## src/rtl/mips_cpu_lsu_ctrl.sv

```systemverilog
// Purpose : multi-cycle load/store sequencer between the MEM stage and an Avalon-style data bus.
// Latency : from the request-sampling edge, load 3 cycles, store 2, rejected request 1; each waitrequest cycle adds 1.
// Backpr. : holds the bus command stable while mem_waitrequest=1 and stalls the pipeline until cpu_done.
//
// Ports:
//   clk, reset            rising-edge clock, asynchronous active-high reset
//   cpu_valid/write/op    request strobe, store flag, access opcode (LB..LWR / SB,SH,SW)
//   cpu_addr/wdata/rt_old byte address, store data, current rt for the LWL/LWR merge
//   cpu_stall/done        pipeline hold, one-cycle completion pulse
//   cpu_rdata/addr_err    registered load result, error flag (qualified by cpu_done)
//   mem_*                 Avalon-style master: word address, read/write strobes,
//                         byteenable, writedata, readdata (latency 1), waitrequest
//
// Build option: LSU_UNALIGNED_TRAP_EN - when defined, misaligned LH/LHU/SH/LW/SW are
// rejected with cpu_addr_err and no bus cycle. When undefined, halfword accesses use
// offset {addr[1],0}, word accesses ignore addr[1:0], and only illegal ops are rejected.

module mips_cpu_lsu_ctrl #(
    parameter int AW = 32
) (
    input  logic          clk,
    input  logic          reset,
    input  logic          cpu_valid,
    input  logic          cpu_write,
    input  logic [2:0]    cpu_op,
    input  logic [AW-1:0] cpu_addr,
    input  logic [31:0]   cpu_wdata,
    input  logic [31:0]   cpu_rt_old,
    output logic          cpu_stall,
    output logic          cpu_done,
    output logic [31:0]   cpu_rdata,
    output logic          cpu_addr_err,
    output logic [AW-1:0] mem_address,
    output logic          mem_read,
    output logic          mem_write,
    output logic [3:0]    mem_byteenable,
    output logic [31:0]   mem_writedata,
    input  logic [31:0]   mem_readdata,
    input  logic          mem_waitrequest
);

    typedef enum logic [1:0] {
        IDLE      = 2'd0,
        ACCESS    = 2'd1,
        WAIT_DATA = 2'd2,
        DONE      = 2'd3
    } state_t;

    localparam logic [2:0] OP_B   = 3'b000;
    localparam logic [2:0] OP_BU  = 3'b001;
    localparam logic [2:0] OP_H   = 3'b010;
    localparam logic [2:0] OP_HU  = 3'b011;
    localparam logic [2:0] OP_BAD = 3'b100;
    localparam logic [2:0] OP_W   = 3'b101;
    localparam logic [2:0] OP_WL  = 3'b110;
    localparam logic [2:0] OP_WR  = 3'b111;

    state_t state, state_nxt;

    // Request latched in IDLE; everything the access needs lives here so the
    // cpu_* inputs may change freely once the request has been taken.
    logic          wr_q;
    logic [2:0]    op_q;
    logic [1:0]    k_q;
    logic [AW-1:0] addr_q;
    logic [3:0]    be_q;
    logic [31:0]   wd_q;
    logic [31:0]   rt_q;
    logic          err_q;
    logic [31:0]   rdata_q;

    // ------------------------------------------------------------------
    // Request decode (combinational on cpu_* inputs, used only in IDLE)
    // ------------------------------------------------------------------
    logic        req_take;
    logic        req_is_half;
    logic        req_is_word;
    logic        req_illegal;
    logic        req_misalign;
    logic        req_err;
    logic [1:0]  req_k;
    logic [3:0]  req_be;
    logic [31:0] req_wd;

    always_comb begin
        req_is_half  = (cpu_op == OP_H) || (cpu_op == OP_HU);
        req_is_word  = (cpu_op == OP_W);
        req_illegal  = (cpu_op == OP_BAD) ||
                       (cpu_write && !((cpu_op == OP_B) || (cpu_op == OP_H) || (cpu_op == OP_W)));
`ifdef LSU_UNALIGNED_TRAP_EN
        req_misalign = (req_is_half && cpu_addr[0]) ||
                       (req_is_word && (cpu_addr[1:0] != 2'b00));
`else
        req_misalign = 1'b0;
`endif
        req_err = req_illegal || req_misalign;

        // Effective byte offset: halfwords snap to an even lane pair, words to
        // lane 0. With the trap enabled the dropped bits are already known zero.
        if (req_is_word) begin
            req_k = 2'b00;
        end else if (req_is_half) begin
            req_k = {cpu_addr[1], 1'b0};
        end else begin
            req_k = cpu_addr[1:0];
        end

        req_be = 4'b1111;
        req_wd = cpu_wdata;
        if (cpu_write) begin
            case (cpu_op)
                OP_B: begin
                    req_be = 4'b0001 << req_k;
                    req_wd = {4{cpu_wdata[7:0]}};
                end
                OP_H: begin
                    req_be = req_k[1] ? 4'b1100 : 4'b0011;
                    req_wd = {2{cpu_wdata[15:0]}};
                end
                default: begin
                    req_be = 4'b1111;
                    req_wd = cpu_wdata;
                end
            endcase
        end
    end

    assign req_take = (state == IDLE) && cpu_valid;

    // ------------------------------------------------------------------
    // Load result: lane extraction, extension and LWL/LWR merge
    // ------------------------------------------------------------------
    logic [31:0] rd_shr;
    logic [4:0]  lwl_sh;
    logic [4:0]  lwr_sh;
    logic [31:0] load_res;

    always_comb begin
        lwr_sh   = {k_q, 3'b000};
        // 8*(3-k) == 8*~k for a 2-bit k
        lwl_sh   = {~k_q, 3'b000};
        rd_shr   = mem_readdata >> lwr_sh;
        load_res = mem_readdata;
        case (op_q)
            OP_B:    load_res = {{24{rd_shr[7]}}, rd_shr[7:0]};
            OP_BU:   load_res = {24'h000000, rd_shr[7:0]};
            OP_H:    load_res = {{16{rd_shr[15]}}, rd_shr[15:0]};
            OP_HU:   load_res = {16'h0000, rd_shr[15:0]};
            OP_W:    load_res = mem_readdata;
            // LWL keeps the low 8*(3-k) bits of rt; k=3 degenerates to a plain load
            OP_WL:   load_res = (mem_readdata << lwl_sh) | (rt_q & ~(32'hFFFF_FFFF << lwl_sh));
            // LWR keeps the high 8*k bits of rt; k=0 degenerates to a plain load
            OP_WR:   load_res = rd_shr | (rt_q & ~(32'hFFFF_FFFF >> lwr_sh));
            default: load_res = mem_readdata;
        endcase
    end

    // ------------------------------------------------------------------
    // FSM
    // ------------------------------------------------------------------
    always_ff @(posedge clk or posedge reset) begin
        if (reset) begin
            state <= IDLE;
        end else begin
            state <= state_nxt;
        end
    end

    always_comb begin
        state_nxt = state;
        case (state)
            IDLE: begin
                if (cpu_valid) begin
                    state_nxt = req_err ? DONE : ACCESS;
                end
            end
            ACCESS: begin
                if (!mem_waitrequest) begin
                    state_nxt = wr_q ? DONE : WAIT_DATA;
                end
            end
            WAIT_DATA: state_nxt = DONE;
            DONE:      state_nxt = IDLE;
            default:   state_nxt = IDLE;
        endcase
    end

    // ------------------------------------------------------------------
    // Request capture and result register
    // ------------------------------------------------------------------
    always_ff @(posedge clk or posedge reset) begin
        if (reset) begin
            wr_q   <= 1'b0;
            op_q   <= 3'b000;
            k_q    <= 2'b00;
            addr_q <= '0;
            be_q   <= 4'b0000;
            wd_q   <= 32'h0;
            rt_q   <= 32'h0;
            err_q  <= 1'b0;
        end else if (req_take) begin
            wr_q   <= cpu_write;
            op_q   <= cpu_op;
            k_q    <= req_k;
            addr_q <= {cpu_addr[AW-1:2], 2'b00};
            be_q   <= req_be;
            wd_q   <= req_wd;
            rt_q   <= cpu_rt_old;
            err_q  <= req_err;
        end
    end

    // Only a completed read updates the result; rejected requests and stores
    // leave the previous load value visible.
    always_ff @(posedge clk or posedge reset) begin
        if (reset) begin
            rdata_q <= 32'h0;
        end else if (state == WAIT_DATA) begin
            rdata_q <= load_res;
        end
    end

    // ------------------------------------------------------------------
    // Outputs: strobes decode straight from the state register so an
    // asynchronous reset drops them without waiting for a clock edge.
    // ------------------------------------------------------------------
    assign cpu_done       = (state == DONE);
    assign cpu_addr_err   = cpu_done && err_q;
    assign cpu_stall      = cpu_valid && !cpu_done;
    assign cpu_rdata      = rdata_q;
    assign mem_read       = (state == ACCESS) && !wr_q;
    assign mem_write      = (state == ACCESS) && wr_q;
    assign mem_address    = addr_q;
    assign mem_byteenable = be_q;
    assign mem_writedata  = wd_q;

endmodule

```

## config.mk

```make
export PLATFORM = ihp-sg13g2
export DESIGN_NAME = mips_cpu_lsu_ctrl
export DESIGN_NICKNAME = d
export VERILOG_FILES = /design/src/rtl/mips_cpu_lsu_ctrl.sv
export SDC_FILE = /design/constraint.sdc
export NUM_CORES = 1
export LEC_CHECK = 0
export BUFFER_PORTS_ARGS = -buffer_cell sg13g2_buf_2
export CAP_MARGIN = 20
export CORE_ASPECT_RATIO = 0.9
export CORE_MARGIN = 20
export CORE_UTILIZATION = 25
export DETAILED_ROUTE_END_ITERATION = 8
export PLACE_DENSITY_LB_ADDON = 0.2
export SETUP_SLACK_MARGIN = 0.3
export SLEW_MARGIN = 30
export SYNTH_ARGS = -nofsm -noshare
export SYNTH_HDL_FRONTEND = slang
export SYNTH_SLANG_ARGS = --single-unit
```

## constraint.sdc

```tcl
create_clock -name clk -period 7.1 [get_ports clk]
set_input_delay 1.42 -clock clk [delete_from_list [all_inputs] [get_ports clk]]
set_output_delay 1.42 -clock clk [all_outputs]
set_load 0.05 [all_outputs]
```

==> impl_metrics.csv, run 1 <==
group,metric,value,unit
status,outcome,"complete, but fails checks",
status,violations,"fanout limit",
die,tapcell.inserted,0,
sta,setup_viol,0,
route,vias_per_cell,6.07,
route,drt_first_pass_iters,5,
clock_network,cts_hold_buf,0,
clock_network,clk_latency,370,ps
die,die_area,71900,um2
sta,skew,8.92,ps
sta,setup_slack,3930,ps
layout,utilization,33.2,%
place,gp_congestion,0.587,
global_route,antenna_found_initial,0,
layout,fin_area,16900,um2
clock_network,cts-root-buf,"buf_8",
logic_synthesis,yosys-top-cells-area,"dfrbpq_1, mux2_1, a22oi_1",
pwr,power_density,255,nW/um2
sta,drv_fanout,1,
place,dp_slack,3940,ps
sta,slew_headroom,71.6,%
layout,finalNetCount,1142,
critical_path,cp.arrival,1750,ps
critical_path,end_kind,"output port",
route,avgRoutedWirePerCell,36.9,um
clock_network,postCtsSetupBuffers,0,
logic_synthesis,synth_top_cell_by_area,"dfrbpq_1",
place,dpl_cell_area,15300,um2
critical_path,cp-start-kind,"input pin",
global_route,grt_overflow,0,
clock_network,cts_resized,0,
die,chipHeight,256,um
pwr,p_total,4.30,mW
layout,final_cells,1015,
sta,whs,279,ps
sta,post-route-min-period,3170,ps
logic_synthesis,yosysTopAreaCellShare,52.3,%
route,drt_iter0_drc,218,
die,initial_utilization,25.6,%
sta,fin_crit_sh,44.6,%
critical_path,cp_max_fo,3,
logic_synthesis,yosys_register_bits,139,
place,post-place-cells,955,
route,routedLengthmetal2,18100,um
clock_network,cts_inserted_buffers,49,
global_route,grt_pass1_wl,53800,um
layout,drive_above_1_share,28.7,%
layout,diodes,0,
route,dr_wl_metal3,19000,um
run,drv_cap,0,
clock_network,clkTransAtPathRegs,20,ps
route,wl_metal4,295,um
layout,final_cell_mix,"buf_2, dfrbpq_1, mux2_1, buf_1, inv_1",
route,via_count,6159,
die,io_pins,241,
layout,final_common_cell,"buf_2",
sta,grt_setup_unrepaired,"no",
logic_synthesis,syn_area,13000,um2
logic_synthesis,avgSynthCellArea,18.9,um2
die,rows,56,
logic_synthesis,synthFlopType,"dfrbpq_1",
critical_path,path_class,"in -> out",
worst_hold_path,holdCritPathClass,"reg -> reg",
place,hpwl,30100,um
pwr,p_leak,2230,nW
clock_network,cts_tree,"built",
clock_network,cts_num_sinks,139,
route,wl,37400,um
logic_synthesis,synthDistinctLibCells,27,
critical_path,reg2reg_slack,5260,ps
sta,tns,0,ps
sta,slew_violations,0,
critical_path,worst_ep_required_time,5680,ps
logic_synthesis,yosysWarnings,1,
route,ant_nets,0,
die,die_x,281,um
place,numPortBuffers,238,
global_route,grt_pass1_vias,6880,
clock_network,clk_path_buf_depth,3,
layout,num-fill-cells,3300,
sta,fmax,316,MHz
pwr,ir_drop,1.76,mV
layout,syn2layout_area_growth,29.5,%
clock_network,htree_levels,5,
global_route,track_usage,6.77,%
global_route,grt_start_max_net_pins,17,
logic_synthesis,synth_seq_area_share,52.3,%
die,core,50800,um2
sta,hold_viol,0,
sta,tightest_slew,713,ps
logic_synthesis,syn_inst,690,
route,drc_errors,0,
==> layer usage <==
layer | track usage, % | vias to the layer above | share of wire, %
Metal1 | - | 3210 | -
Metal2 | 14.8 | 2893 | 48
Metal3 | 12.4 | 52 | 51
Metal4 | 0 | 4 | 0.79
Metal5 | 0 | - | 0.019
==> cell families (layout without fill, tap and decap cells) <==
| kind of cell | after synthesis | count (layout) | share of synthesized area [%] |
|---|---|---|---|
| AND/OR/NAND/NOR | 180 | 180 | 11.8 |
| AO/OA/AOI/OAI | 147 | 147 | 12.3 |
| flip-flops | 139 | 139 | 52.3 |
| multiplexers | 130 | 130 | 18.1 |
| buffers and inverters | 93 | 417 | 5.33 |
| other | 1 | 2 | 0.0558 |
==> registers in the layout, indices dropped and copies added (netlist names) <==
name	count
cpu_rdata	32
err_q	1
k_q	2
mem_address	30
mem_byteenable	4
mem_writedata	32
op_q	3
rt_q	32
state	2
wr_q	1
==> where the power goes <==
group          switching, mW  internal [mW]  total, mW
clock network          0.297          0.672      0.971
registers              0.164           1.60       1.76
logic                  0.986          0.580       1.57
==> final timing paths <==
path / start / end / depth (start not counted)
worst max-delay path: cpu_valid / cpu_stall / 4
worst min-delay path: cpu_rdata[2] / cpu_rdata[2] / 2
worst max register to register: op_q[2] / cpu_rdata[8] / 5
worst min register to register: cpu_rdata[2] / cpu_rdata[2] / 2
max in group asynchronous: reset / cpu_rdata[12] / 6
min in group asynchronous: reset / err_q / 2
==> synthesized netlist by cell type (all sizes together), types with 7 or more instances <==
master and number:
nand2b 25, buf 57, mux2 130, o21ai 27
inv 36, nor3 18, and2 10, nand2 41
a22oi 37, a21oi 43, nand3 29, nor2b 12
a221oi 23, a21o 17, dfrbpq 139, nand4 7
nor2 29
==> final cells by class <==
cell class	count	area (um2)	share of cell area [%]
timing repair buffer	321	2760	16.4
tie	2	14.5	0.0861
sequential	139	6810	40.4
clock buffer	49	1500	8.93
clock inverter	11	59.9	0.355
multi-input combinational	457	5510	32.7
inverter	36	196	1.16
==> critical path: stages <==
cell and delay (ps):
buf_2 70, inv_1 50, nor2_1 60, buf_2 150
Note: power is estimated with default switching activity, not from simulation.
==> run 2: changes to the inputs <==
--- a/config.mk
+++ b/config.mk
@@ -5,6 +5,7 @@
 export SDC_FILE = /design/constraint.sdc
 export NUM_CORES = 1
 export LEC_CHECK = 0
+export ABC_AREA = 1
 export BUFFER_PORTS_ARGS = -buffer_cell sg13g2_buf_2
 export CAP_MARGIN = 20
 export CORE_ASPECT_RATIO = 0.9
==> constraint.sdc (replaced) <==
create_clock -name clk -period 2.89 [get_ports clk]
set_input_delay 0.578 -clock clk [delete_from_list [all_inputs] [get_ports clk]]
set_output_delay 0.578 -clock clk [all_outputs]
set_load 0.05 [all_outputs]
==> impl_metrics.csv, run 2 <==
group,metric,value,unit
layout,multi_input_area,5700,um2
place,gp_congestion,0.581,
clock_network,cts-root-buf,"buf_8",
die,rows,57,
layout,drive_above_1_share,27.0,%
die,initial_utilization,25.7,%
status,outcome,"complete, but fails checks",
sta,tightest_slew,468,ps
route,ant_nets,0,
layout,seq_area,6810,um2
global_route,grt_pass1_vias,7769,
sta,setup_viol,0,
die,die_area,74500,um2
clock_network,cts_inserted_buffers,49,
layout,utilization,32.7,%
critical_path,reg2reg_depth,10,
logic_synthesis,synth_commonest_cells,"nand2_1, dfrbpq_1, nor2_1, a21oi_1, inv_1",
pwr,ir_drop,8.61,mV
layout,final_common_cell,"buf_2",
critical_path,cp-start-kind,"register",
layout,num-fill-cells,3577,
sta,drv_fanout,1,
route,drc_errors,0,
clock_network,postCtsSetupBuffers,0,
global_route,grt_pass1_wl,57500,um
logic_synthesis,synth_top_cell_by_area,"dfrbpq_1",
layout,finalNetCount,1347,
worst_hold_path,holdCritPathClass,"reg -> reg",
route,drt_first_pass_iters,5,
critical_path,path_class,"reg -> reg",
clock_network,htree_levels,5,
logic_synthesis,yosysWarnings,1,
die,core,52800,um2
global_route,track_usage,6.92,%
sta,slew_violations,0,
clock_network,cts_num_sinks,139,
die,tapcell.inserted,0,
global_route,grt_overflow,0,
sta,post-route-min-period,1660,ps
sta,fin_crit_sh,57.6,%
layout,syn2layout_area_growth,27.6,%
route,drt_iter0_drc,281,
clock_network,clk_path_buf_depth,3,
clock_network,clk_latency,370,ps
status,violations,"fanout limit",
logic_synthesis,avgSynthCellArea,15.3,um2
clock_network,cts_hold_buf,0,
sta,grt_setup_unrepaired,"no",
die,io_pins,241,
sta,tns,0,ps
place,numPortBuffers,238,
logic_synthesis,yosysMostFrequentCell,"nand2_1",
sta,hold_viol,0,
critical_path,cp_max_fo,8,
route,avgRoutedWirePerCell,32.2,um
run,drv_cap,0,
logic_synthesis,synthFlopType,"dfrbpq_1",
logic_synthesis,synth_seq_area_share,50.2,%
logic_synthesis,syn_inst,884,
clock_network,cts_tree,"built",
logic_synthesis,yosys-top-cells-area,"dfrbpq_1, nand2_1, nor2_1",
critical_path,cp.arrival,1900,ps
critical_path,worst_ep_required_time,3130,ps
route,wl,39300,um
logic_synthesis,synthDistinctLibCells,29,
die,die_x,285,um
route,vias_per_cell,5.65,
logic_synthesis,yosys_register_bits,139,
clock_network,cts_resized,0,
pwr,p_leak,2310,nW
layout,diodes,0,
layout,final_cell_mix,"buf_2, nand2_1, dfrbpq_1, nor2_1, buf_1",
critical_path,end_kind,"register",
sta,slew_headroom,81.3,%
route,via_count,6890,
sta,fmax,601,MHz
worst_hold_path,holdPathStages,2,
sta,skew,12.7,ps
logic_synthesis,yosysTopAreaCellShare,50.2,%
logic_synthesis,syn_area,13600,um2
place,hpwl,32300,um
global_route,grt_start_max_net_pins,17,
die,chipHeight,261,um
global_route,antenna_found_initial,0,
clock_network,clkTransAtPathRegs,30,ps
pwr,power_density,608,nW/um2
run 2: final timing paths:
kind / from / slack, ps / end
worst min-delay path: rt_q[28] / 290 / rt_q[28]
min in group asynchronous: reset / 650 / mem_address[16]
worst max register to register: k_q[0] / 1230 / cpu_rdata[2]
max in group asynchronous: reset / 1660 / cpu_rdata[22]
worst min register to register: rt_q[28] / 290 / rt_q[28]
worst max-delay path: k_q[0] / 1230 / cpu_rdata[2]
run 2: per-layer routing:
metal	GRT usage (%)	wire (um)
Metal2	15.3	19100
Metal3	12.6	19700
Metal4	0.0632	556
Metal5	0	12
run 2: through the flow:
stage,worst slack (ps),power [mW],hold slack [ps],area (um2),cells
after floorplan,892,7.03,269,13600,885
after global placement,965,8.18,287,15700,1160
after detailed placement,907,8.19,286,15700,1160
after CTS,1180,10.6,294,17300,1220
after global routing,980,11.1,309,17300,1220
final,1230,10.5,291,17300,1220
run 2: critical path, stage by stage, from the launching register on:
cell	delay [ps]
dfrbpq_1	260
buf_1	190
buf_1	200
buf_1	200
buf_1	210
nand2_1	100
nand3_1	80
nand2_1	100
nor2_1	80
nor3_1	60
a21oi_1	60
run 2: cell families (layout without fill, tap and decap cells):
logic type | Yosys count | in the layout | synth area share, %
simple gates | 426 | 426 | 25.2
compound gates | 159 | 159 | 11.6
other cells | 1 | 2 | 0.0535
mux | 39 | 39 | 5.22
buf+inv | 120 | 455 | 7.70
flops | 139 | 139 | 50.2
run 2: area by class of cell:
type | instances | share of cell area, %
clock buffers | 49 | 8.69
clock inverters | 11 | 0.346
inverters | 74 | 2.60
multi-input cells | 624 | 32.9
flip-flops and latches | 139 | 39.3
tie cells | 2 | 0.0839
repair buffers | 321 | 16.0
run 2: power breakdown:
group	internal (mW)	switching, mW
clock	1.65	0.738
sequential	3.90	0.334
combinational	1.25	2.64
